This design was run with modified .lib files in place of the original ASAP7 PDK's. Gate delays, capacitances and power were changed (see the excerpt below), so these are not the results of the original ASAP7. The PDK's .lef, .gds and wire RC files are unchanged.

`config.mk`:
```
export PLATFORM = asap7
export DESIGN_NAME = crack_search_ctrl
export DESIGN_NICKNAME = d
export VERILOG_FILES = /design/src/rtl/crack_search_ctrl.sv
export SDC_FILE = /design/constraint.sdc
export NUM_CORES = 1
export LEC_CHECK = 0
export ABC_AREA = 1
export ABC_CLOCK_PERIOD_IN_PS = 870
export BUFFER_PORTS_ARGS = -buffer_cell BUFx4_ASAP7_75t_R
export CAP_MARGIN = 10
export CELL_PAD_IN_SITES_DETAIL_PLACEMENT = 1
export CELL_PAD_IN_SITES_GLOBAL_PLACEMENT = 2
export CORE_AREA = 2 2 49.3 35.4
export CORNER = WC
export CTS_CLUSTER_SIZE = 40
export DETAILED_ROUTE_END_ITERATION = 10
export DIE_AREA = 0 0 51.3 37.4
export GPL_TIMING_DRIVEN = 0
export HOLD_SLACK_MARGIN = 10.0
export PLACE_DENSITY_LB_ADDON = 0.08
export SYNTH_ARGS = -nofsm -noshare
export SYNTH_HDL_FRONTEND = slang
export SYNTH_SLANG_ARGS = --single-unit
export WC_NLDM_LIB_FILES = /design/modified/asap7sc7p5t_AO_RVT_SS_nldm_211120.lib /design/modified/asap7sc7p5t_INVBUF_RVT_SS_nldm_220122.lib /design/modified/asap7sc7p5t_OA_RVT_SS_nldm_211120.lib /design/modified/asap7sc7p5t_SIMPLE_RVT_SS_nldm_211120.lib /design/modified/asap7sc7p5t_SEQ_RVT_SS_nldm_220123.lib
```
`constraint.sdc`:
```
# times in ps, capacitances in fF
create_clock -name clk -period 870 [get_ports clk]
set_input_delay 87 -clock clk [delete_from_list [all_inputs] [get_ports clk]]
set_output_delay 87 -clock clk [all_outputs]
set_load 1 [all_outputs]
```
`src/rtl/crack_search_ctrl.sv`:
```
// Brute-force decimal candidate generator, result comparator and BCD ms timer.
// Define CRACK_PROGRESS_EN to add the tested_cnt BCD progress output.
module crack_bcd_add #(
  parameter int N = 2
) (
  input  logic [N*4-1:0] value,
  input  logic [3:0]     addend,
  output logic [N*4-1:0] sum,
  output logic           carry
);
  logic [4:0] acc;
  logic [3:0] c;

  always_comb begin
    sum = '0;
    c   = addend;
    acc = '0;
    for (int d = 0; d < N; d++) begin
      acc = {1'b0, value[d*4 +: 4]} + {1'b0, c};
      if (acc >= 5'd10) begin
        sum[d*4 +: 4] = 4'(acc - 5'd10);
        c = 4'd1;
      end else begin
        sum[d*4 +: 4] = acc[3:0];
        c = 4'd0;
      end
    end
    carry = (c != 4'd0);
  end
endmodule

module crack_search_ctrl #(
  parameter int NUM_LANES   = 3,
  parameter int DIGITS      = 8,
  parameter int TIME_DIGITS = 7,
  parameter int TICK_DIV    = 100000
) (
  input  logic                          clk,
  input  logic                          reset_n,
  input  logic                          start,
  input  logic                          abort,
  input  logic [127:0]                  target_hash,
  output logic                          issue_valid,
  input  logic                          issue_ready,
  output logic [NUM_LANES-1:0]          issue_mask,
  output logic [NUM_LANES*DIGITS*8-1:0] issue_cand,
  input  logic [NUM_LANES-1:0]          res_valid,
  input  logic [NUM_LANES*128-1:0]      res_hash,
  input  logic [NUM_LANES*DIGITS*8-1:0] res_cand,
  output logic                          busy,
  output logic                          found,
  output logic                          exhausted,
  output logic [DIGITS*8-1:0]           answer,
`ifdef CRACK_PROGRESS_EN
  output logic [DIGITS*4-1:0]           tested_cnt,
`endif
  output logic [TIME_DIGITS*4-1:0]      time_bcd
);
  localparam int CW  = DIGITS * 4;
  localparam int AW  = DIGITS * 8;
  localparam int TW  = TIME_DIGITS * 4;
  localparam int PW  = (TICK_DIV > 1) ? $clog2(TICK_DIV) : 1;
  localparam int OW  = 16;
  localparam int OW1 = OW + 1;

  typedef enum logic [2:0] {IDLE, SEARCH, DRAIN, FOUND, EXHAUSTED} state_t;
  state_t state_reg, state_next;

  logic [127:0]         target_reg;
  logic [CW-1:0]        cnt_reg [NUM_LANES];
  logic [CW-1:0]        cnt_sum [NUM_LANES];
  logic                 ovf_reg [NUM_LANES];
  logic [NUM_LANES-1:0] ovf_vec, cnt_carry, match;
  logic [OW-1:0]        outstanding_reg, outstanding_next;
  logic [OW:0]          out_sum;
  logic [AW-1:0]        answer_reg, match_cand;
  logic                 found_reg, exhausted_reg, match_any;
  logic [PW-1:0]        presc_reg;
  logic [TW-1:0]        time_reg, time_sum;
  logic                 time_carry;
  logic                 busy_c, xfer, start_ok, all_ovf_next;
  logic [3:0]           iss_cnt, res_cnt;

  function automatic logic [3:0] popcnt(input logic [NUM_LANES-1:0] v);
    logic [3:0] n;
    n = 4'd0;
    for (int i = 0; i < NUM_LANES; i++) n = n + {3'b000, v[i]};
    return n;
  endfunction

  assign busy_c       = (state_reg == SEARCH) || (state_reg == DRAIN);
  assign issue_valid  = (state_reg == SEARCH);
  assign xfer         = issue_valid && issue_ready;
  assign start_ok     = start && !abort && !busy_c;
  assign all_ovf_next = &(ovf_vec | cnt_carry);

  genvar gi, gd;
  generate
    for (gi = 0; gi < NUM_LANES; gi++) begin : g_lane
      crack_bcd_add #(.N(DIGITS)) u_add (
        .value  (cnt_reg[gi]),
        .addend (4'(NUM_LANES)),
        .sum    (cnt_sum[gi]),
        .carry  (cnt_carry[gi])
      );
      assign ovf_vec[gi]    = ovf_reg[gi];
      assign issue_mask[gi] = issue_valid && !ovf_reg[gi];
      assign match[gi]      = res_valid[gi] && (res_hash[gi*128 +: 128] == target_reg);
      for (gd = 0; gd < DIGITS; gd++) begin : g_digit
        assign issue_cand[gi*AW + gd*8 +: 8] = {4'h3, cnt_reg[gi][gd*4 +: 4]};
      end
      // Lane gi walks gi, gi+N, gi+2N ... so the lanes interleave the space.
      always_ff @(posedge clk) begin
        if (!reset_n || start_ok) begin
          cnt_reg[gi] <= CW'(gi);
          ovf_reg[gi] <= 1'b0;
        end else if (xfer) begin
          cnt_reg[gi] <= cnt_sum[gi];
          ovf_reg[gi] <= ovf_reg[gi] | cnt_carry[gi];
        end
      end
    end
  endgenerate

  // Scan high to low so the lowest matching lane is the one that sticks.
  always_comb begin
    match_any  = 1'b0;
    match_cand = '0;
    for (int i = NUM_LANES - 1; i >= 0; i--) begin
      if (match[i]) begin
        match_any  = 1'b1;
        match_cand = res_cand[i*AW +: AW];
      end
    end
  end

  assign iss_cnt = xfer ? popcnt(issue_mask) : 4'd0;
  assign res_cnt = popcnt(res_valid);
  assign out_sum = {1'b0, outstanding_reg} + OW1'(iss_cnt);
  assign outstanding_next = (out_sum < OW1'(res_cnt)) ? '0 : OW'(out_sum - OW1'(res_cnt));

  always_ff @(posedge clk) begin
    if (!reset_n) state_reg <= IDLE;
    else          state_reg <= state_next;
  end

  always_comb begin
    state_next = state_reg;
    case (state_reg)
      IDLE, FOUND, EXHAUSTED: if (start) state_next = SEARCH;
      SEARCH: begin
        if (match_any)                  state_next = FOUND;
        else if (xfer && all_ovf_next)  state_next = DRAIN;
      end
      DRAIN: begin
        if (match_any)                  state_next = FOUND;
        else if (outstanding_next == '0) state_next = EXHAUSTED;
      end
      default: state_next = IDLE;
    endcase
    if (abort) state_next = IDLE;
  end

  crack_bcd_add #(.N(TIME_DIGITS)) u_time (
    .value  (time_reg),
    .addend (4'd1),
    .sum    (time_sum),
    .carry  (time_carry)
  );

  always_ff @(posedge clk) begin
    if (!reset_n) begin
      target_reg      <= '0;
      outstanding_reg <= '0;
      answer_reg      <= {DIGITS{8'h30}};
      found_reg       <= 1'b0;
      exhausted_reg   <= 1'b0;
      presc_reg       <= '0;
      time_reg        <= '0;
    end else if (start_ok) begin
      target_reg      <= target_hash;
      outstanding_reg <= '0;
      found_reg       <= 1'b0;
      exhausted_reg   <= 1'b0;
      presc_reg       <= '0;
      time_reg        <= '0;
    end else if (busy_c) begin
      outstanding_reg <= outstanding_next;
      if (!abort && match_any) begin
        answer_reg <= match_cand;
        found_reg  <= 1'b1;
      end else if (!abort && state_reg == DRAIN && outstanding_next == '0) begin
        exhausted_reg <= 1'b1;
      end
      // A carry out of the top digit means all 9s: hold there.
      if (presc_reg == PW'(TICK_DIV - 1)) begin
        presc_reg <= '0;
        if (!time_carry) time_reg <= time_sum;
      end else begin
        presc_reg <= presc_reg + PW'(1);
      end
    end
  end

`ifdef CRACK_PROGRESS_EN
  logic [CW-1:0] tested_reg, tested_sum;
  logic          tested_carry;

  crack_bcd_add #(.N(DIGITS)) u_tested (
    .value  (tested_reg),
    .addend (res_cnt),
    .sum    (tested_sum),
    .carry  (tested_carry)
  );

  always_ff @(posedge clk) begin
    if (!reset_n || start_ok) tested_reg <= '0;
    else if (busy_c)          tested_reg <= tested_carry ? {DIGITS{4'h9}} : tested_sum;
  end

  assign tested_cnt = tested_reg;
`endif

  assign busy      = busy_c;
  assign found     = found_reg;
  assign exhausted = exhausted_reg;
  assign answer    = answer_reg;
  assign time_bcd  = time_reg;
endmodule

```
`asap7_excerpts/config.mk`:
```
# From asap7/config.mk (excerpt)
# The design's config.mk overrides what is set with ?=.
export DONT_USE_CELLS          = *x1p*_ASAP7* *xp*_ASAP7*
export DONT_USE_CELLS          += SDF* ICG*
export IO_PLACER_H             ?= M4
export IO_PLACER_V             ?= M5
export MIN_ROUTING_LAYER       ?= M2
export MIN_CLK_ROUTING_LAYER   ?= M4
export MAX_ROUTING_LAYER       ?= M7
```
`asap7_excerpts/tech.lef`:
```
# From asap7/lef/asap7_tech_1x_201209.lef (excerpt)
LAYER M1
  TYPE ROUTING ;
  DIRECTION VERTICAL ;
  PITCH 0.036 ;
  WIDTH 0.018 ;
END M1
LAYER M2
  TYPE ROUTING ;
  DIRECTION HORIZONTAL ;
  WIDTH 0.018 ;
  PITCH 0.045 0.036 ;
END M2
LAYER M3
  TYPE ROUTING ;
  DIRECTION VERTICAL ;
  PITCH 0.036 ;
  WIDTH 0.018 ;
END M3
LAYER M4
  TYPE ROUTING ;
  DIRECTION HORIZONTAL ;
  PITCH 0.048 ;
  WIDTH 0.024 ;
END M4
LAYER M5
  TYPE ROUTING ;
  DIRECTION VERTICAL ;
  PITCH 0.048 ;
  WIDTH 0.024 ;
END M5
LAYER M6
  TYPE ROUTING ;
  DIRECTION HORIZONTAL ;
  PITCH 0.064 ;
  WIDTH 0.032 ;
END M6
LAYER M7
  TYPE ROUTING ;
  DIRECTION VERTICAL ;
  PITCH 0.064 ;
  WIDTH 0.032 ;
  TYPE ROUTING ;
  DIRECTION VERTICAL ;
END M7
# From asap7/lef/asap7sc7p5t_28_R_1x_220121a.lef (excerpt)
SITE asap7sc7p5t
  CLASS CORE ;
  SIZE 0.054 BY 0.270 ;
END asap7sc7p5t
```
`asap7_excerpts/setRC.tcl`:
```
# From asap7/setRC.tcl (excerpt)
# kohm/um and fF/um, for estimates until the routed wires are extracted.
set_layer_rc -layer M2 -resistance 4.62311E-02 -capacitance 1.84542E-01
set_layer_rc -layer M3 -resistance 3.63251E-02 -capacitance 1.53955E-01
set_layer_rc -layer M4 -resistance 2.03083E-02 -capacitance 1.89434E-01
set_layer_rc -layer M5 -resistance 1.93005E-02 -capacitance 1.71593E-01
set_layer_rc -layer M6 -resistance 1.18619E-02 -capacitance 1.76146E-01
set_layer_rc -layer M7 -resistance 1.25311E-02 -capacitance 1.47030E-01
set_wire_rc -signal -resistance 3.23151E-02 -capacitance 1.73323E-01
set_wire_rc -clock -resistance 5.13971E-02 -capacitance 1.44549E-01
```
`asap7_excerpts/modified/cells.lib`:
```
/* modified .lib: these are not the original PDK's values */
/* An excerpt, not the whole library; the values are the modified ones that the flow read. It holds,
   for a selection of cell families, the type with the most total area after synthesis (run 1). Some
   cells of the worst setup path after layout (run 1) are included. Some of that path's arcs have
   their delay table, with only the index points near the path's slews and loads. Of an arc's
   conditions, only those that set its delay on the path are kept. The other tables are samples, cut
   to their first index points. Units and nominal conditions, the same in each file, are given once.
   Everything else is left out. */
/* /design/modified/asap7sc7p5t_AO_RVT_SS_nldm_211120.lib (modified) */
library (asap7sc7p5t_AO_RVT_SS_nldm_211120) {
  delay_model : table_lookup;
  capacitive_load_unit (1,ff);
  leakage_power_unit : "1pW";
  time_unit : "1ps";
  voltage_unit : "1V";
  input_threshold_pct_fall : 50;
  input_threshold_pct_rise : 50;
  nom_voltage : 0.63;
  output_threshold_pct_fall : 50;
  output_threshold_pct_rise : 50;
  slew_lower_threshold_pct_fall : 10;
  slew_lower_threshold_pct_rise : 10;
  slew_upper_threshold_pct_fall : 90;
  slew_upper_threshold_pct_rise : 90;
  lu_table_template (delay_template_7x7_x1) {
    variable_1 : input_net_transition;
    variable_2 : total_output_net_capacitance;
  }
  cell (AOI211x1_ASAP7_75t_R) {
    area : 0.17496;
    pin (Y) {
      direction : output;
      function : "(!A1 * !B * !C) + (!A2 * !B * !C)";
      timing () {
        related_pin : "B";
        timing_sense : negative_unate;
        timing_type : combinational;
        when : "(!A1 * A2 * !C)";
        cell_rise (delay_template_7x7_x1) {
          index_1 ("5, 10, 20, 40");
          index_2 ("0.72, 1.44, 2.88");
          values ( \
            "14.6802, 19.9239, 30.3346", \
            "15.5881, 20.8586, 31.2821", \
            "17.319, 22.6373, 33.1114", \
            "20.3467, 26.0653, 36.5916" \
          );
        }
      }
    }
    pin (A1) {
      direction : input;
      capacitance : 0.608585;
    }
    pin (A2) {
      direction : input;
      capacitance : 0.67429;
    }
    pin (B) {
      direction : input;
      capacitance : 0.656093;
    }
    pin (C) {
      direction : input;
      capacitance : 0.723527;
    }
  }
  cell (AOI21x1_ASAP7_75t_R) {
    area : 0.11664;
    leakage_power () {
      value : 2695.07;
    }
    pin (Y) {
      direction : output;
      function : "(!A1 * !B) + (!A2 * !B)";
    }
    pin (A1) {
      direction : input;
      capacitance : 0.82356;
    }
    pin (A2) {
      direction : input;
      capacitance : 0.708282;
    }
    pin (B) {
      direction : input;
      capacitance : 0.85308;
    }
  }
}
/* /design/modified/asap7sc7p5t_INVBUF_RVT_SS_nldm_220122.lib (modified) */
library (asap7sc7p5t_INVBUF_RVT_SS_nldm_211120) {
  lu_table_template (delay_template_7x7_x1) {
    variable_1 : input_net_transition;
    variable_2 : total_output_net_capacitance;
  }
  power_lut_template (power_template_7x7_x1) {
    variable_1 : input_transition_time;
    variable_2 : total_output_net_capacitance;
  }
  cell (BUFx2_ASAP7_75t_R) {
    area : 0.0729;
    leakage_power () {
      value : 2489.39;
    }
    pin (Y) {
      direction : output;
      function : "A";
      internal_power () {
        related_pin : "A";
        rise_power (power_template_7x7_x1) {
          index_1 ("5, 10, 20");
          index_2 ("1.44, 2.88, 5.76");
          values ( \
            "0.0862684, 0.0901977, 0.0932728", \
            "0.0850758, 0.0888735, 0.0919813", \
            "0.0824519, 0.0856699, 0.088951" \
          );
        }
      }
    }
    pin (A) {
      direction : input;
      capacitance : 0.46598;
    }
  }
  cell (BUFx6f_ASAP7_75t_R) {
    area : 0.1458;
    pin (Y) {
      direction : output;
      function : "A";
      timing () {
        related_pin : "A";
        timing_sense : positive_unate;
        timing_type : combinational;
        cell_rise (delay_template_7x7_x1) {
          index_1 ("10, 20, 40");
          index_2 ("5.76, 11.52, 23.04");
          values ( \
            "23.1332, 28.9978, 40.201", \
            "26.2649, 32.1289, 43.3076", \
            "32.0422, 37.9907, 49.1615" \
          );
        }
      }
    }
    pin (A) {
      direction : input;
      capacitance : 1.0297;
    }
  }
  cell (INVx1_ASAP7_75t_R) {
    area : 0.04374;
    leakage_power () {
      value : 1237.53;
    }
    pin (Y) {
      direction : output;
      function : "!A";
      timing () {
        related_pin : "A";
        timing_sense : negative_unate;
        timing_type : combinational;
        cell_fall (delay_template_7x7_x1) {
          index_1 ("10, 20, 40");
          index_2 ("0.72, 1.44");
          values ( \
            "9.43619, 12.6665", \
            "12.522, 16.2274", \
            "16.8851, 22.1215" \
          );
        }
      }
    }
    pin (A) {
      direction : input;
      capacitance : 0.474588;
    }
  }
}
/* /design/modified/asap7sc7p5t_OA_RVT_SS_nldm_211120.lib (modified) */
library (asap7sc7p5t_OA_RVT_SS_nldm_211120) {
  lu_table_template (delay_template_7x7_x1) {
    variable_1 : input_net_transition;
    variable_2 : total_output_net_capacitance;
  }
  cell (OA21x2_ASAP7_75t_R) {
    area : 0.10206;
    leakage_power () {
      value : 5315.8;
    }
    pin (Y) {
      direction : output;
      function : "(A1 * B) + (A2 * B)";
    }
    pin (A1) {
      direction : input;
      capacitance : 0.369364;
    }
    pin (A2) {
      direction : input;
      capacitance : 0.390905;
    }
    pin (B) {
      direction : input;
      capacitance : 0.382758;
    }
  }
  cell (OAI21x1_ASAP7_75t_R) {
    area : 0.11664;
    pin (Y) {
      direction : output;
      function : "(!A1 * !A2) + (!B)";
      timing () {
        related_pin : "A2";
        timing_sense : negative_unate;
        timing_type : combinational;
        cell_fall (delay_template_7x7_x1) {
          index_1 ("20, 40, 80");
          index_2 ("1.44, 2.88");
          values ( \
            "17.155, 23.0602", \
            "21.3654, 28.0001", \
            "27.8618, 35.8662" \
          );
        }
      }
    }
    pin (A1) {
      direction : input;
      capacitance : 0.740333;
    }
    pin (A2) {
      direction : input;
      capacitance : 0.629544;
    }
    pin (B) {
      direction : input;
      capacitance : 0.840643;
    }
  }
}
/* /design/modified/asap7sc7p5t_SIMPLE_RVT_SS_nldm_211120.lib (modified) */
library (asap7sc7p5t_SIMPLE_RVT_SS_nldm_211120) {
  lu_table_template (delay_template_7x7_x1) {
    variable_1 : input_net_transition;
    variable_2 : total_output_net_capacitance;
  }
  power_lut_template (power_template_7x7_x1) {
    variable_1 : input_transition_time;
    variable_2 : total_output_net_capacitance;
  }
  cell (AND3x1_ASAP7_75t_R) {
    area : 0.08748;
    pin (Y) {
      direction : output;
      function : "(A * B * C)";
      timing () {
        related_pin : "A";
        timing_sense : positive_unate;
        timing_type : combinational;
        cell_rise (delay_template_7x7_x1) {
          index_1 ("20, 40");
          index_2 ("0.72, 1.44");
          values ( \
            "25.1055, 29.1557", \
            "29.1491, 33.1865" \
          );
        }
      }
    }
    pin (A) {
      direction : input;
      capacitance : 0.576101;
    }
    pin (B) {
      direction : input;
      capacitance : 0.53669;
    }
    pin (C) {
      direction : input;
      capacitance : 0.53586;
    }
  }
  cell (AND5x1_ASAP7_75t_R) {
    area : 0.11664;
    leakage_power () {
      value : 2177.94;
    }
    pin (Y) {
      direction : output;
      function : "(A * B * C * D * E)";
    }
    pin (A) {
      direction : input;
      capacitance : 0.505075;
    }
    pin (B) {
      direction : input;
      capacitance : 0.45474;
    }
    pin (C) {
      direction : input;
      capacitance : 0.45335;
    }
    pin (D) {
      direction : input;
      capacitance : 0.453048;
    }
    pin (E) {
      direction : input;
      capacitance : 0.492969;
    }
  }
  cell (FAx1_ASAP7_75t_R) {
    area : 0.20412;
    leakage_power () {
      value : 5259.55;
    }
    pin (CON) {
      direction : output;
      function : "(!A * !B) + (!A * !CI) + (!B * !CI)";
      timing () {
        related_pin : "B";
        timing_sense : negative_unate;
        timing_type : combinational;
        when : "(A * !CI)";
        cell_fall (delay_template_7x7_x1) {
          index_1 ("10, 20");
          index_2 ("1.44, 2.88");
          values ( \
            "28.0581, 39.8621", \
            "31.0932, 42.8366" \
          );
        }
      }
    }
    pin (SN) {
      direction : output;
      function : "(A * B * !CI) + (A * !B * CI) + (!A * B * CI) + (!A * !B * !CI)";
    }
    pin (A) {
      direction : input;
      capacitance : 1.31151;
    }
    pin (B) {
      direction : input;
      capacitance : 1.43502;
    }
    pin (CI) {
      direction : input;
      capacitance : 1.08896;
    }
  }
  cell (NAND2x1_ASAP7_75t_R) {
    area : 0.08748;
    leakage_power () {
      value : 1448.26;
    }
    pin (Y) {
      direction : output;
      function : "(!A) + (!B)";
    }
    pin (A) {
      direction : input;
      capacitance : 0.675176;
    }
    pin (B) {
      direction : input;
      capacitance : 0.674844;
    }
  }
  cell (NAND2x2_ASAP7_75t_R) {
    area : 0.1458;
    pin (Y) {
      direction : output;
      function : "(!A) + (!B)";
      timing () {
        related_pin : "A";
        timing_sense : negative_unate;
        timing_type : combinational;
        cell_fall (delay_template_7x7_x1) {
          index_1 ("40, 80, 160");
          index_2 ("1.44, 2.88");
          values ( \
            "21.5244, 26.5026", \
            "27.3463, 33.8442", \
            "33.8874, 43.1801" \
          );
        }
      }
    }
    pin (A) {
      direction : input;
      capacitance : 1.30759;
    }
    pin (B) {
      direction : input;
      capacitance : 1.39499;
    }
  }
  cell (NOR2x1_ASAP7_75t_R) {
    area : 0.08748;
    leakage_power () {
      value : 2150.52;
    }
    pin (Y) {
      direction : output;
      function : "(!A * !B)";
      internal_power () {
        related_pin : "B";
        rise_power (power_template_7x7_x1) {
          index_1 ("5, 10, 20");
          index_2 ("0.72, 1.44, 2.88");
          values ( \
            "0.111019, 0.112635, 0.113522", \
            "0.108042, 0.109981, 0.111602", \
            "0.105641, 0.107218, 0.109638" \
          );
        }
      }
    }
    pin (A) {
      direction : input;
      capacitance : 0.82738;
    }
    pin (B) {
      direction : input;
      capacitance : 0.840976;
    }
  }
  cell (NOR3x1_ASAP7_75t_R) {
    area : 0.16038;
    pin (Y) {
      direction : output;
      function : "(!A * !B * !C)";
      timing () {
        related_pin : "C";
        timing_sense : negative_unate;
        timing_type : combinational;
        cell_rise (delay_template_7x7_x1) {
          index_1 ("10, 20, 40");
          index_2 ("0.72, 1.44");
          values ( \
            "14.2753, 17.7476", \
            "16.1914, 19.6825", \
            "18.8526, 22.6651" \
          );
        }
      }
    }
    pin (A) {
      direction : input;
      capacitance : 1.08825;
    }
    pin (B) {
      direction : input;
      capacitance : 1.0549;
    }
    pin (C) {
      direction : input;
      capacitance : 1.01519;
    }
  }
  cell (OR4x1_ASAP7_75t_R) {
    area : 0.10206;
    leakage_power () {
      value : 1146.57;
    }
    pin (Y) {
      direction : output;
      function : "(A) + (B) + (C) + (D)";
      timing () {
        related_pin : "A";
        timing_sense : positive_unate;
        timing_type : combinational;
        cell_rise (delay_template_7x7_x1) {
          index_1 ("5, 10");
          index_2 ("0.72, 1.44, 2.88");
          values ( \
            "23.5865, 29.5572, 40.9957", \
            "25.8794, 31.8512, 43.352" \
          );
        }
      }
    }
    pin (A) {
      direction : input;
      capacitance : 0.592767;
    }
    pin (B) {
      direction : input;
      capacitance : 0.545572;
    }
    pin (C) {
      direction : input;
      capacitance : 0.541263;
    }
    pin (D) {
      direction : input;
      capacitance : 0.561692;
    }
  }
  cell (TIEHIx1_ASAP7_75t_R) {
    area : 0.04374;
    leakage_power () {
      value : 1.43322;
    }
    pin (H) {
      direction : output;
      function : "1";
    }
  }
  cell (XOR2x2_ASAP7_75t_R) {
    area : 0.16038;
    leakage_power () {
      value : 3982.75;
    }
    pin (Y) {
      direction : output;
      function : "(A * !B) + (!A * B)";
      timing () {
        related_pin : "A";
        timing_sense : negative_unate;
        timing_type : combinational;
        when : "B";
        cell_rise (delay_template_7x7_x1) {
          index_1 ("5, 10, 20");
          index_2 ("1.44, 2.88");
          values ( \
            "36.146, 40.7065", \
            "37.3824, 41.8969", \
            "39.9093, 44.4649" \
          );
        }
      }
    }
    pin (A) {
      direction : input;
      capacitance : 0.745584;
    }
    pin (B) {
      direction : input;
      capacitance : 0.793017;
    }
  }
}
/* /design/modified/asap7sc7p5t_SEQ_RVT_SS_nldm_220123.lib (modified) */
library (asap7sc7p5t_SEQ_RVT_SS_nldm_220123) {
  lu_table_template (delay_template_7x7) {
    variable_1 : input_net_transition;
    variable_2 : total_output_net_capacitance;
  }
  power_lut_template (passive_power_template_7x1) {
    variable_1 : input_transition_time;
  }
  cell (DFFHQNx1_ASAP7_75t_R) {
    area : 0.2916;
    leakage_power () {
      value : 5194.6;
    }
    pin (QN) {
      direction : output;
      function : "IQN";
      timing () {
        related_pin : "CLK";
        timing_sense : non_unate;
        timing_type : rising_edge;
        cell_fall (delay_template_7x7) {
          index_1 ("10, 20");
          index_2 ("0.72, 1.44, 2.88, 5.76");
          values ( \
            "84.9074, 94.8721, 110.581, 133.435", \
            "89.25, 99.2147, 114.912, 137.776" \
          );
        }
      }
    }
    pin (CLK) {
      direction : input;
      capacitance : 0.442172;
      internal_power () {
        when : "(!D * !QN)";
        fall_power (passive_power_template_7x1) {
          index_1 ("5, 10");
          values ( \
            "0.455815, 0.453691" \
          );
        }
      }
    }
    pin (D) {
      direction : input;
      capacitance : 0.519479;
    }
    ff (IQN,IQNN) {
      clocked_on : "CLK";
      next_state : "!D";
    }
  }
}
```
Results with the modified .lib:
* After elaboration in Yosys (flattened, before gate mapping)
Memory sizes are Yosys's and may differ from the RTL's. Cells that the tools add are included.
Storage, ports and cells: bits of input ports 712, RAM bits 99, flip-flop bits (word level) 258, output and inout bits 291, bits in latches 0, memories kept 2, word-level logic and storage cells 260, memory bits (read-only) 0
Cells by class: muxes and demuxes 88, multiply operators 0, add/sub/neg operators 69, equality and inequality tests 11, order comparisons 32, bitwise gates (word level) 14, divide/modulo/power cells 0, reduce and logical (&&, ||, !) cells 36, shift-type cells 0
Memories:
- cnt_reg | words 3, width 32, rd ports 3, clocked after Yosys merged registers in 0, wr ports 3, RTL line 70 | logic [CW-1:0] cnt_reg [NUM_LANES];
- ovf_reg | words 3, width 1, rd ports 3, clocked after Yosys merged registers in 0, wr ports 3, RTL line 72 | logic ovf_reg [NUM_LANES];
Operators with widths (number):
- 128-bit == test | 3
- 64-bit two-way mux | 3
- 5-bit by 4-bit greater-or-equal comparator with 1-bit output, second input constant | 31
- 4-bit by 1-bit adder with 5-bit output | 27
- 4-bit two-way mux | 31
- 4-bit subtractor, second input constant | 31
- 32-bit two-way mux | 3
- 1-bit two-way mux | 42
- 3-bit two-way mux | 6
- 16-bit by 3-bit adder with 17-bit output | 1
- 17-bit by 1-bit adder with 17-bit output, second input constant | 1
- 17-bit == test, second input constant | 1
- 17-bit by 3-bit < comparator with 1-bit output | 1
- 17-bit two-way mux | 1
- 16-bit zero test | 1
- 16-bit two-way mux | 1
- 4-bit nonzero test | 4
- 16-bit by 3-bit subtractor with 16-bit output | 1
- 4-bit by 2-bit adder with 5-bit output, second input constant | 3
- 3-bit AND reduction | 5
- 1-bit logical AND | 13
- 1-bit OR | 9
- 3-bit case mux with 3 select lines | 1
- 2-bit by 1-bit adder with 3-bit output | 2
- other kinds (16) | 28

* Depth between registers and ports, before layout
Gate-level depths: netlist (run 1). An unclocked memory read counts as a cell.
depth after elaboration 32, gate-level depth with buffers 33, gate-level depth less buffers 32

* By module
Synthesis (run 1) repeated with hierarchy kept, for this count alone.
Second synthesis, totals: cells, all modules 3898, area, all modules 426.655 um^2
By module, submodules not included:
- crack_search_ctrl | area each 359.003 um^2, seq. area each 104.101 um^2, cells each 3219, instances 1
- crack_bcd_add at g_lane[0].u_add ... | area each 17.336 um^2, seq. area each 0.000 um^2, cells each 174, instances 3
- crack_bcd_add at u_time | area each 15.644 um^2, seq. area each 0.000 um^2, cells each 157, instances 1

* Worst setup path before layout (run 1)
OpenSTA, ideal clock, no wires.
path kind register to register, start register state_reg[0], end register state_reg[2], setup slack -68.1 ps, setup time 36.0 ps, arrival 902.0 ps, clock period less this slack 938.1 ps, cell stages (with the launch flop) 33, data required time 834.0 ps, path buffers 2, cell sequence DFFHQNx1 INVx1 AND3x1 BUFx2 NAND2x1 XOR2x2 INVx1 NAND2x1 AND3x1 INVx1 FAx1 INVx1 FAx1 INVx1 NAND2x1 NOR2x1 AND2x2 NAND2x1 NOR2x1 AND3x1 AND3x1 AND2x2 AND3x1 AND3x1 BUFx3 AO21x1 AND2x2 NAND2x1 NOR2x1 OAI21x1 NOR3x1 INVx1 AOI21x1
Between the ends: cells in the longest elaborated chain, start to end 11, elaborated cells between the ends (all ways) 24, classes of those cells 4 x add/sub; 1 x order compare; 7 x eq/ne; 3 x mux; 9 x reduce/logical
RTL lines:
- start: declaration | RTL line 67 | state_t state_reg, state_next;
- start signal: assignment | RTL line 144 | else state_reg <= state_next;
- 3-bit by 1-bit == test with 1-bit output * | RTL line 92 | assign issue_valid = (state_reg == SEARCH);
- named net issue_valid | RTL line 43 | output logic issue_valid,
- 1-bit logical AND | RTL line 107 | assign issue_mask[gi] = issue_valid && !ovf_reg[gi];
- 1-bit by 1-bit adder with 2-bit output | RTL line 87 | for (int i = 0; i < NUM_LANES; i++) n = n + {3'b000, v[i]};
- 2-bit by 1-bit adder with 3-bit output | RTL line 87
- 3-bit two-way mux | RTL line 137 | assign iss_cnt = xfer ? popcnt(issue_mask) : 4'd0;
- 16-bit by 3-bit adder with 17-bit output | RTL line 139 | assign out_sum = {1'b0, outstanding_reg} + OW1'(iss_cnt);
- 16-bit by 3-bit subtractor with 16-bit output or 17-bit by 3-bit < comparator with 1-bit output (tied branches) | RTL line 140 | assign outstanding_next = (out_sum < OW1'(res_cnt)) ? '0 : OW'(out_sum - OW1'(res_cnt));
- 16-bit two-way mux | RTL line 140
- 16-bit zero test | RTL line 157 | else if (outstanding_next == '0) state_next = EXHAUSTED;
- 3-bit by 2-bit != test with 1-bit output (no source line)
- 3-bit AND reduction (no source line)
Mark *: on every way through the listed nets, which the timed path passes. The rest lies on a longest branch. A chain may end at the register's enable or synchronous reset.

* Final worst setup path (run 1)
start register state_reg[0], end register state_reg[1]
Between the ends: cells in the longest elaborated chain, start to end 11, elaborated cells between the ends (all ways) 24, classes of those cells 4 x add/sub; 1 x order compare; 7 x eq/ne; 3 x mux; 9 x reduce/logical
RTL lines (RTL line):
- 3-bit by 1-bit == test with 1-bit output | 92, 149
- 1-bit logical AND | 107
- 1-bit by 1-bit adder with 2-bit output | 87
- 2-bit by 1-bit adder with 3-bit output | 87
- 3-bit two-way mux | 137
- 16-bit by 3-bit adder with 17-bit output | 139
- 16-bit by 3-bit subtractor with 16-bit output or 17-bit by 3-bit < comparator with 1-bit output (tied branches) | 140
- 16-bit two-way mux | 140
- 16-bit zero test | 157
- 3-bit by 2-bit != test with 1-bit output (no source line)
- 3-bit AND reduction (no source line)
Parallel ways exist; a longest one is shown, timed or not.

* Cells and area after synthesis (run 1), for the excerpt's cell types
Instances and area:
- DFFHQNx1 | number 357, area 104.101 um^2
- NOR2x1 | number 487, area 42.603 um^2
- BUFx2 | number 541, area 39.439 um^2
- OA21x2 | number 347, area 35.415 um^2
- XOR2x2 | number 175, area 28.066 um^2
- INVx1 | number 607, area 26.550 um^2
- AOI21x1 | number 200, area 23.328 um^2
- NAND2x1 | number 240, area 20.995 um^2
- AND5x1 | number 159, area 18.546 um^2
- AND3x1 | number 144, area 12.597 um^2
- OAI21x1 | number 74, area 8.631 um^2
- OR4x1 | number 42, area 4.287 um^2
- NOR3x1 | number 7, area 1.123 um^2
- FAx1 | number 3, area 0.612 um^2
- BUFx6f | number 4, area 0.583 um^2
- AOI211x1 | number 3, area 0.525 um^2
- NAND2x2 | number 1, area 0.146 um^2
- TIEHIx1 | number 1, area 0.044 um^2
- other types (25) | number 765, area 84.054 um^2
- all cells | number 4157, area 451.645 um^2

* Cell delays on the worst setup path of the routed design (run 1)
Loads are pin plus wire capacitance. Wire resistance can move a delay away from a plain table lookup.
Start of the path: path kind register to register, clock arrival at the launching flip-flop 103.7 ps
Arcs:
- DFFHQNx1 | pins CLK -> QN, edges rise -> fall, wire delay to the input 0.0 ps, slew at the input 18.3 ps, load 1.59 fF, cell delay 100.1 ps
- INVx1 | pins A -> Y, edges fall -> rise, wire delay to the input 0.1 ps, slew at the input 50.1 ps, load 1.42 fF, cell delay 27.2 ps
- AND3x1 | pins A -> Y, edges rise -> rise, wire delay to the input 0.1 ps, slew at the input 31.9 ps, load 1.28 fF, cell delay 30.6 ps
- BUFx6f | pins A -> Y, edges rise -> rise, wire delay to the input 0.1 ps, slew at the input 19.7 ps, load 7.02 fF, cell delay 26.0 ps
- NAND2x2 | pins B -> Y, edges rise -> fall, wire delay to the input 4.1 ps, slew at the input 24.7 ps, load 1.41 fF, cell delay 17.5 ps
- XOR2x2 | pins B -> Y, edges fall -> rise, wire delay to the input 0.1 ps, slew at the input 25.9 ps, load 0.94 fF, cell delay 40.4 ps
- INVx2 | pins A -> Y, edges rise -> fall, wire delay to the input 0.1 ps, slew at the input 12.6 ps, load 1.90 fF, cell delay 10.7 ps
- OA21x2 | pins A2 -> Y, edges fall -> fall, wire delay to the input 0.1 ps, slew at the input 11.9 ps, load 1.22 fF, cell delay 35.0 ps
- AND3x1 | pins C -> Y, edges fall -> fall, wire delay to the input 0.1 ps, slew at the input 16.2 ps, load 1.68 fF, cell delay 21.7 ps
- INVx2 | pins A -> Y, edges fall -> rise, wire delay to the input 0.1 ps, slew at the input 15.4 ps, load 1.50 fF, cell delay 12.2 ps
- FAx1 | pins B -> CON, edges rise -> fall, wire delay to the input 0.1 ps, slew at the input 14.1 ps, load 2.35 fF, cell delay 36.6 ps
- FAx1 | pins CON -> SN, edges fall -> rise, wire delay to the input 0.0 ps, slew at the input 60.9 ps, load 0.56 fF, cell delay 27.8 ps
- [... 11 more ...]
- BUFx3 | pins A -> Y, edges fall -> fall, wire delay to the input 0.1 ps, slew at the input 9.1 ps, load 0.65 fF, cell delay 21.4 ps
- BUFx3 | pins A -> Y, edges fall -> fall, wire delay to the input 0.1 ps, slew at the input 8.8 ps, load 1.03 fF, cell delay 22.0 ps
- XOR2x2 | pins A -> Y, edges fall -> rise, wire delay to the input 0.1 ps, slew at the input 9.7 ps, load 1.57 fF, cell delay 37.7 ps
- AOI21x1 | pins A1 -> Y, edges rise -> fall, wire delay to the input 0.1 ps, slew at the input 15.8 ps, load 0.81 fF, cell delay 11.4 ps
- AOI211x1 | pins B -> Y, edges fall -> rise, wire delay to the input 0.1 ps, slew at the input 12.5 ps, load 2.60 fF, cell delay 29.5 ps
- NAND2x2 | pins A -> Y, edges rise -> fall, wire delay to the input 0.8 ps, slew at the input 55.3 ps, load 0.87 fF, cell delay 21.6 ps
- NOR2x1 | pins B -> Y, edges fall -> rise, wire delay to the input 0.1 ps, slew at the input 17.8 ps, load 1.39 fF, cell delay 15.0 ps
- OAI21x1 | pins A2 -> Y, edges rise -> fall, wire delay to the input 0.1 ps, slew at the input 20.6 ps, load 1.89 fF, cell delay 19.0 ps
- BUFx6f | pins A -> Y, edges fall -> fall, wire delay to the input 0.2 ps, slew at the input 31.5 ps, load 4.47 fF, cell delay 30.1 ps
- NOR3x1 | pins C -> Y, edges fall -> rise, wire delay to the input 0.9 ps, slew at the input 14.3 ps, load 0.55 fF, cell delay 14.3 ps
- INVx1 | pins A -> Y, edges rise -> fall, wire delay to the input 0.0 ps, slew at the input 23.0 ps, load 0.84 fF, cell delay 13.8 ps
- AOI21x1 | pins A2 -> Y, edges fall -> rise, wire delay to the input 0.1 ps, slew at the input 13.7 ps, load 0.55 fF, cell delay 12.2 ps
At the end point: arrival 1003.7 ps, data required time 945.7 ps, setup slack -58.0 ps

Results with the modified .lib:
==> summary.txt, run 1 <==
Cells and area
  – Core Util, Final: 36.79%
  – Fin area: 576.6 um2
  – Most frequent cells in the layout: BUFx4, INVx1, BUFx2
  – Max reg flops: 128
  – Post-route insts no fill: 5568
  – Commonest non-fill, non-tap cell in the layout: BUFx4
  – Area Growth Syn to Fin: 27.67%
  – Final net count: 5960
  – Antenna diode count: 0
  – Share of post-route cells with drive strength above 1: 47.07%

Setup path
  – Slowest-stage cell, CP: DFFHQNx1
  – R2r startpoint: state_reg[0]
  – Cell family with most CP delay: buffers and inverters
  – Crit Path Class: reg2reg
  – Crit path DAT: 1004 ps
  – Worst path max stage delay: 100 ps
  – FF-to-FF path depth: 33
  – WP data required: 946 ps
  – Worst setup EP type: flop
  – Levels on crit path: 33
  – Worst-path fanout max: 6
  – Critical path startpoint: state_reg[0]
  – Most frequent CP cell: BUFx3
  – R2r setup slk: -58 ps
  – Reg2reg end: state_reg[1]
  – CP Launch Type: flop
  – Buf/Inv on CP: 18

Yosys
  – Sequential fraction of the synthesis area: 23.05%
  – Cells after Synth: 4157
  – Register bit count reported by yosys: 357
  – Synth cell types: 43
  – Top cell type's share of synthesized area: 23.05%
  – Prevailing post-synth register cell: DFFHQNx1
  – Synth warn: 1
  – Post-synth top area cell: DFFHQNx1
  – Synthesized area: 451.6 um2
  – Asr flop ratio synth: 0%
  – Syn_area_per_cell: 0.1086 um2
  – Largest cells by area after synthesis: DFFHQNx1, NOR2x1, BUFx2, OA21x2, XOR2x2

STA
  – Clk_skew: 18.72 ps
  – Slew HR: 23.78%
  – Final setup TNS: -245.6 ps
  – Setup WS post-layout: -58.05 ps
  – Worst slew pin tran: 243.9 ps
  – Minimum clock period: 928.0 ps
  – Period utilization: 106.7%
  – Final setup violation count: 14
  – Final Max Slew Viols: 0
  – WHS: 30.19 ps
  – Achievable Freq: 1078 MHz
  – RSZ-0062 raised after global routing: true
  – Hold Violations, Final: 0

Floorplan
  – Initial core utilization: 28.82%
  – Chip width: 51.30 um
  – Ports: 1003
  – DIE HEIGHT: 37.40 um
  – Core area: 1567 um2
  – Die area: 1919 um2
  – Std cell rows: 123

Power and ir drop
  – Int Pwr: 703.1 uW
  – P_leak: 12850 nW
  – Total power: 1.077 mW
  – Sequential Power Share: 38.9%
  – Sw Share: 33.50%
  – Sw power: 360.7 uW
  – Cell Pwr Density: 1867 nW/um2
  – Clock Power Share: 29.2%
  – Comb pwr share: 31.9%
  – Peak VDD IR: 1415 uV

Job
  – Max Cap Viol: 0

Detailed routing
  – Wirelength per Cell: 4.606 um
  – Remaining DRCs: 0
  – Vias after detailed routing: 44690
  – DRT antenna net count: 0
  – Total Wirelength: 25650 um
  – DRT iter0 DRCs: 745
  – DRT Pass-1 Iters: 4
  – Post-DR vias/cell: 8.026

Clock network
  – Clock Latency Late Sink: 116 ps
  – CTS tree: built
  – Worst-path clk slew: 20 ps
  – Clk buf depth: 3
  – CTS Buf Count: 26
  – Root buffer cell: BUFx16f
  – Clock sinks: 357
  – CTS H-tree lvls: 1

Status
  – Failing checks: setup timing
  – Status: finished with violations

Hold path
  – Hold path cells: 4
  – Hold Path Sink: answer[34]
  – HP Start: res_cand[34]
  – Worst hold path class: in2reg

Global routing
  – First-pass GRT wire length: 32680 um
  – Largest net degree at the start of global routing: 19
  – GRT Overall Usage: 15.23%
  – Vias in the first global route: 38450
  – Total grt overflow: 0

Placement
  – DP Area: 558.0 um2
  – Routability cong.: 0.7225
  – Placement Setup Slack: -106.9 ps
  – Final HPWL from detailed placement: 22240 um
  – Placed insts: 5465
  – PortBufs: 906
[logic make-up after synthesis]
logic type      synth area share [%]
simple gates                   26.70
buf+inv                        15.17
compound gates                 26.62
flops                          23.05
xor+xnor                       8.309
fa+ha+maj                     0.1356
other cells                  0.01937
[worst max-delay path by stage]
stage | slack, ps | endpoint
CTS | -49 | state_reg[1]
floorplan | -12 | state_reg[0]
detailed placement | -107 | state_reg[1]
global placement | -108 | state_reg[1]
global route | -106 | state_reg[1]
finish | -58 | state_reg[1]
[worst min-delay path: stages]
cell and delay [ps]:
BUFx4 30, NOR2x1 10, OA21x2 27, NOR2x1 10
[Yosys cell counts, drive strengths merged, types with 74 or more instances]
library cell,n
OA211,97
INV,632
NAND2,241
XOR2,175
OA21,347
DFFHQN,357
AND2,129
AOI21,200
OAI21,74
AND3,144
NOR2,492
AND5,159
AO21,172
BUF,549
[final cells by class]
| class | instances | area (um2) |
|---|---|---|
| Sequential cell | 357 | 104.1 |
| Multi-Input combinational cell | 2617 | 279.8 |
| Fill cell | 10140 | 990.8 |
| Tie cell | 96 | 4.199 |
| Tap cell | 308 | 8.981 |
| Clock inverter | 12 | 1.443 |
| Buffer | 547 | 40.56 |
| Clock buffer | 31 | 11.52 |
| Timing Repair Buffer | 968 | 97.74 |
| Inverter | 632 | 28.20 |
[routing by layer]
layer	vias to the layer above	wire length, um	global-route usage [%]
M7	-	0	0
M6	0	51	0.1194
M5	14	2502	8.174
M4	1064	3365	8.975
M3	3598	10210	26.44
M2	24420	9512	31.92
M1	15590	-	-
[repair_timing]
item                       CTS  global route
hold endpoints to repair    22             0
hold buffers                22             0
gates resized for setup     14             2
setup endpoints to repair   17            16
pin swaps                   18             8
setup buffers               32             7
cloned                       2             0
[power by group through the flow]
| stage | Sequential, mW | Combinational (mW) | Clock (mW) |
|---|---|---|---|
| 2_1_floorplan | 0.425 | 0.193 | 0 |
| 3_3_place_gp | 0.430 | 0.321 | 0 |
| 3_5_place_dp | 0.430 | 0.321 | 0 |
| 4_1_cts | 0.419 | 0.332 | 0.320 |
| 5_1_grt | 0.419 | 0.351 | 0.334 |
| 6_report | 0.419 | 0.343 | 0.315 |
No activity file was read; power rests on OpenSTA's default activity.
==> run 2, diff against run 1 <==
--- a/config.mk
+++ b/config.mk
@@ -11,15 +11,17 @@
 export CAP_MARGIN = 10
 export CELL_PAD_IN_SITES_DETAIL_PLACEMENT = 1
 export CELL_PAD_IN_SITES_GLOBAL_PLACEMENT = 2
-export CORE_AREA = 2 2 49.3 35.4
+export CORE_AREA = 2 2 48 34.4
 export CORNER = WC
-export CTS_CLUSTER_SIZE = 40
+export CTS_CLUSTER_SIZE = 24
 export DETAILED_ROUTE_END_ITERATION = 10
-export DIE_AREA = 0 0 51.3 37.4
+export DIE_AREA = 0 0 50 36.4
 export GPL_TIMING_DRIVEN = 0
 export HOLD_SLACK_MARGIN = 10.0
 export PLACE_DENSITY_LB_ADDON = 0.08
 export SYNTH_ARGS = -nofsm -noshare
 export SYNTH_HDL_FRONTEND = slang
+export SYNTH_HIERARCHICAL = 1
+export SYNTH_MINIMUM_KEEP_SIZE = 0
 export SYNTH_SLANG_ARGS = --single-unit
 export WC_NLDM_LIB_FILES = /design/modified/asap7sc7p5t_AO_RVT_SS_nldm_211120.lib /design/modified/asap7sc7p5t_INVBUF_RVT_SS_nldm_220122.lib /design/modified/asap7sc7p5t_OA_RVT_SS_nldm_211120.lib /design/modified/asap7sc7p5t_SIMPLE_RVT_SS_nldm_211120.lib /design/modified/asap7sc7p5t_SEQ_RVT_SS_nldm_220123.lib
Results with the modified .lib:
==> summary.txt, run 2 <==
Yosys
  – Synth warn: 36
  – Syn_area_per_cell: 0.1095 um2
  – Largest cells by area after synthesis: DFFHQNx1, AOI22x1, INVx1, OA21x2, BUFx2
  – Commonest cells in the netlist: INVx1, BUFx2, OA21x2, DFFHQNx1, AOI22x1
  – Most common cell in the netlist: INVx1
  – Sequential fraction of the synthesis area: 24.40%
  – Top cell type's share of synthesized area: 24.40%
  – Cells after Synth: 3898
  – Prevailing post-synth register cell: DFFHQNx1
  – Synthesized area: 426.7 um2
  – Post-synth top area cell: DFFHQNx1
  – Register bit count reported by yosys: 357
  – Asr flop ratio synth: 0%
  – Synth cell types: 44

Global routing
  – First-pass GRT wire length: 29300 um
  – Vias in the first global route: 35230
  – GRT Overall Usage: 14.45%
  – Largest net degree at the start of global routing: 19
  – Total grt overflow: 0

STA
  – RSZ-0062 raised after global routing: true
  – Slew HR: 36.08%
  – Final Max Slew Viols: 0
  – WHS: 23.92 ps
  – Worst slew pin tran: 204.5 ps
  – Period utilization: 100.2%
  – Final setup TNS: -2.094 ps
  – Minimum clock period: 872.1 ps
  – Clk_skew: 15.93 ps
  – Hold Violations, Final: 0
  – Achievable Freq: 1147 MHz
  – Final setup violation count: 1
  – Setup WS post-layout: -2.094 ps

Floorplan
  – Initial core utilization: 28.93%
  – Die area: 1820 um2
  – DIE HEIGHT: 36.40 um
  – Std cell rows: 119
  – Chip width: 50 um
  – Core area: 1475 um2
  – Ports: 1003

Cells and area
  – Commonest non-fill, non-tap cell in the layout: INVx1
  – Register area: 104.1 um2
  – Final net count: 5777
  – Post-route insts no fill: 5370
  – Max reg flops: 128
  – Area Growth Syn to Fin: 30.32%
  – Antenna diode count: 0
  – Share of post-route cells with drive strength above 1: 47.20%
  – Most frequent cells in the layout: INVx1, BUFx4, BUFx2
  – Area of the multi-input gates: 243.5 um2
  – Fin area: 556.0 um2
  – Fill count: 9642
  – Core Util, Final: 37.70%

Detailed routing
  – DRT antenna net count: 0
  – DRT Pass-1 Iters: 5
  – Remaining DRCs: 0
  – Total Wirelength: 23160 um
  – Vias after detailed routing: 40860
  – Post-DR vias/cell: 7.609
  – Top layer in use: M6
  – Routed length on M2: 8299 um
  – Wirelength per Cell: 4.313 um
  – DRT iter0 DRCs: 690
  – M4 wire length: 3199 um
  – Routed wl M3: 9100 um

Setup path
  – Worst setup EP type: flop
  – R2r startpoint: cnt_reg[1][0]
  – FF-to-FF path depth: 34
  – Slowest-stage cell, CP: DFFHQNx1
  – Setup crit end: state_reg[0]
  – Worst-path fanout max: 4
  – R2r setup slk: -2 ps
  – Most frequent CP cell: INVx2
  – Buf/Inv on CP: 9
  – Critical path startpoint: cnt_reg[1][0]
  – Crit Path Class: reg2reg
  – Cell family with most CP delay: compound AO/OA/AOI/OAI gates
  – CP Launch Type: flop
  – Worst path max stage delay: 92 ps
  – Crit path DAT: 946 ps
  – WP data required: 944 ps
  – Levels on crit path: 34
  – Reg2reg end: state_reg[0]

Job
  – Max Cap Viol: 0

Status
  – Failing checks: setup timing
  – Status: finished with violations

Clock network
  – Worst-path clk slew: 18 ps
  – CTS Buf Count: 26
  – Clk buf depth: 3
  – Root buffer cell: BUFx16f
  – Clock Latency Late Sink: 110 ps
  – Hold_buf cts: 0
  – Clock sinks: 357
  – CTS H-tree lvls: 1
  – CTS tree: built

Placement
  – PortBufs: 906
  – Routability cong.: 0.7097
  – Final HPWL from detailed placement: 20100 um
  – Placed insts: 5223
  – Placement Setup Slack: -95.75 ps
  – DP Area: 533.4 um2

Power and ir drop
  – Total power: 1.031 mW
  – P_leak: 12660 nW
  – Peak VDD IR: 1393 uV
  – Cell Pwr Density: 1853 nW/um2

Hold path
  – Worst hold path class: in2reg
-- run 2: worst min-delay path, cell delays in order --
cell and delay (ps):
BUFx4 30, NOR2x1 11, AO21x1 16, AOI21x1 9
-- run 2: logic make-up after synthesis --
group                      synth area share [%]
DFF                                       24.40
and+or+nand+nor                           14.54
xor gates and xnor gates                  7.426
buffers and inverters                     18.60
other                                   0.02050
adders and majority gates                0.5570
AOI/OAI and AO/OA                         34.46
-- run 2: final cells by class --
type / count / area share, %
tie cells: 123 / 0.9676
repair buffers: 1008 / 18.25
clock inverters: 6 / 0.1364
plain buffers: 473 / 6.435
flip-flops and latches: 357 / 18.72
inverters: 984 / 7.922
multi-input cells: 2081 / 43.80
clock buffers: 40 / 2.213
well taps: 298 / 1.563
-- run 2: worst min-delay path by stage --
stage                  startpoint       endpoint  cells after the start
floorplan           presc_reg[15]  presc_reg[15]                      1
global placement    presc_reg[15]  presc_reg[15]                      1
detailed placement  presc_reg[15]  presc_reg[15]                      1
CTS                  res_cand[25]     answer[25]                      4
global route         res_cand[16]     answer[16]                      4
finish               res_cand[25]     answer[25]                      4
-- run 2: per-layer routing --
layer | vias to the layer above | GRT usage, %
M1 | 14490 | -
M2 | 22260 | 29.76
M3 | 3095 | 24.81
M4 | 1016 | 8.916
M5 | 12 | 8.386
M6 | 0 | 0.2252
M7 | - | 0
-- run 2: repair_timing --
action	in CTS	in global routing
gates resized for setup	10	9
hold endpoints to repair	0	0
setup buffers	68	40
pin swaps	17	20
setup endpoints to repair	21	34
-- run 2: report_power, final --
group	switching (mW)	internal (mW)
clock network	0.162	0.157
registers	0.0263	0.405
logic	0.148	0.119
==> run 3, diff against run 2 <==
--- a/config.mk
+++ b/config.mk
@@ -13,12 +13,12 @@
 export CELL_PAD_IN_SITES_GLOBAL_PLACEMENT = 2
 export CORE_AREA = 2 2 48 34.4
 export CORNER = WC
-export CTS_CLUSTER_SIZE = 24
+export CTS_CLUSTER_SIZE = 20
 export DETAILED_ROUTE_END_ITERATION = 10
 export DIE_AREA = 0 0 50 36.4
 export GPL_TIMING_DRIVEN = 0
 export HOLD_SLACK_MARGIN = 10.0
-export PLACE_DENSITY_LB_ADDON = 0.08
+export PLACE_DENSITY = 0.77
 export SYNTH_ARGS = -nofsm -noshare
 export SYNTH_HDL_FRONTEND = slang
 export SYNTH_HIERARCHICAL = 1
Results with the modified .lib:
==> summary.txt, run 3 (synthesis gave the netlist of run 2 again) <==
Floorplan
  – Chip width: 50 um
  – Ports: 1003
  – Initial core utilization: 28.93%
  – Std cell rows: 119
  – DIE HEIGHT: 36.40 um
  – Die area: 1820 um2
  – Core area: 1475 um2

Power and ir drop
  – P_leak: 12630 nW
  – Peak VDD IR: 1220 uV
  – Cell Pwr Density: 1865 nW/um2
  – Total power: 1.034 mW

Clock network
  – CTS H-tree lvls: 1
  – Hold_buf cts: 0
  – Clk buf depth: 3
  – CTS tree: built
  – Root buffer cell: BUFx16f
  – Clock sinks: 357
  – Worst-path clk slew: 22 ps
  – Clock Latency Late Sink: 109 ps
  – CTS Buf Count: 26

Setup path
  – FF-to-FF path depth: 34
  – Worst-path fanout max: 4
  – Most frequent CP cell: INVx2
  – R2r setup slk: 9 ps
  – Slowest-stage cell, CP: DFFHQNx1
  – R2r startpoint: cnt_reg[1][0]
  – Setup crit end: state_reg[1]
  – Critical path startpoint: cnt_reg[1][0]
  – CP Launch Type: flop
  – WP data required: 944 ps
  – Reg2reg end: state_reg[1]
  – Crit Path Class: reg2reg
  – Worst path max stage delay: 93 ps
  – Worst setup EP type: flop
  – Crit path DAT: 935 ps

Job
  – Max Cap Viol: 0

Global routing
  – Largest net degree at the start of global routing: 20
  – GRT Overall Usage: 14.38%
  – Total grt overflow: 0
  – First-pass GRT wire length: 29210 um
  – Vias in the first global route: 35500

Placement
  – Placed insts: 5223
  – Routability cong.: 0.7506
  – PortBufs: 906
  – DP Area: 533.4 um2
  – Final HPWL from detailed placement: 20210 um

STA
  – Achievable Freq: 1161 MHz
  – Hold Violations, Final: 0
  – Period utilization: 99.00%
  – Clk_skew: 15.12 ps
  – Final Max Slew Viols: 0
  – Slew HR: 33.40%
  – Final setup violation count: 0
  – WHS: 22.94 ps
  – RSZ-0062 raised after global routing: true
  – Minimum clock period: 861.3 ps
  – Worst slew pin tran: 213.1 ps

Detailed routing
  – DRT Pass-1 Iters: 4
  – Post-DR vias/cell: 7.723
  – Total Wirelength: 23020 um
  – Remaining DRCs: 0
  – Wirelength per Cell: 4.302 um
  – Vias after detailed routing: 41330
  – DRT iter0 DRCs: 597
  – DRT antenna net count: 0

Hold path
  – Worst hold path class: in2reg
  – HP Start: res_cand[50]

Cells and area
  – Final net count: 5756
  – Commonest non-fill, non-tap cell in the layout: INVx1
  – Share of post-route cells with drive strength above 1: 46.96%
  – Post-route insts no fill: 5351
  – Fin area: 554.7 um2
  – Most frequent cells in the layout: INVx1, BUFx4, BUFx2
  – Area Growth Syn to Fin: 30.01%
  – Max reg flops: 128
  – Antenna diode count: 0

Status
  – Status: complete, no violations
run 3: cell count changes in the layout (fill, tap and decap cells not counted), sizes merged:
cell	delta
BUF	-27
CKINVDC	+2
INV	+6
run 3: through the flow:
step / TNS [ps] / utilization [%] / worst slack [ps]
after floorplan: -39.76 / - / -26.63
after global placement: -311.4 / 36.17 / -88.00
after detailed placement: -546.1 / 36.17 / -98.36
after CTS: 0 / 37.32 / 0.3584
after global routing: -95.30 / 37.61 / -25.99
final: 0 / 37.61 / 8.721
run 3: cell type report:
type	instances	area, um2
fillers	9499	920.1
clock buffers	34	12.10
plain buffers	473	35.55
inverters	984	44.05
tie cells	123	5.380
well taps	298	8.690
clock inverters	14	1.779
flip-flops and latches	357	104.1
multi-input cells	2081	243.4
repair buffers	987	99.67
run 3: worst min-delay path by stage:
| stage | endpoint | slack (ps) | depth (start not counted) |
|---|---|---|---|
| 6_report | answer[50] | 23 | 4 |
| 5_1_grt | answer[32] | 16 | 4 |
| 4_1_cts | answer[50] | 11 | 4 |
| 3_5_place_dp | presc_reg[15] | 89 | 1 |
| 3_3_place_gp | presc_reg[15] | 89 | 1 |
| 2_1_floorplan | presc_reg[15] | 85 | 1 |
run 3: what timing repair did:
action / CTS / global route
endpoints found under the setup margin: 21 / 33
pin swaps: 14 / 22
gates resized for setup: 8 / 7
hold endpoints to repair: 0 / 0
setup buffers: 35 / 46
run 3: power breakdown:
group | internal (mW) | switching, mW
Clock | 0.160 | 0.164
Combinational | 0.118 | 0.150
Sequential | 0.405 | 0.0248
Total | 0.683 | 0.339
run 3: layer usage:
| layer | global-route usage [%] | wire (um) | up-vias |
|---|---|---|---|
| M7 | 0 | 0 | - |
| M6 | 0.2816 | 67 | 0 |
| M5 | 8.053 | 2452 | 45 |
| M4 | 9.875 | 3559 | 1068 |
| M3 | 25.17 | 9192 | 3374 |
| M2 | 28.34 | 7748 | 22400 |
| M1 | - | - | 14440 |
run 3: worst max-delay path: cells and delay by family (launching register included):
family | cells | cell delay (ps)
flip-flops | 1 | 93
buffers and inverters | 9 | 132
adder cells (fa/ha/maj) | 1 | 77
AO/OA/AOI/OAI | 15 | 359
AND/OR/NAND/NOR | 9 | 163
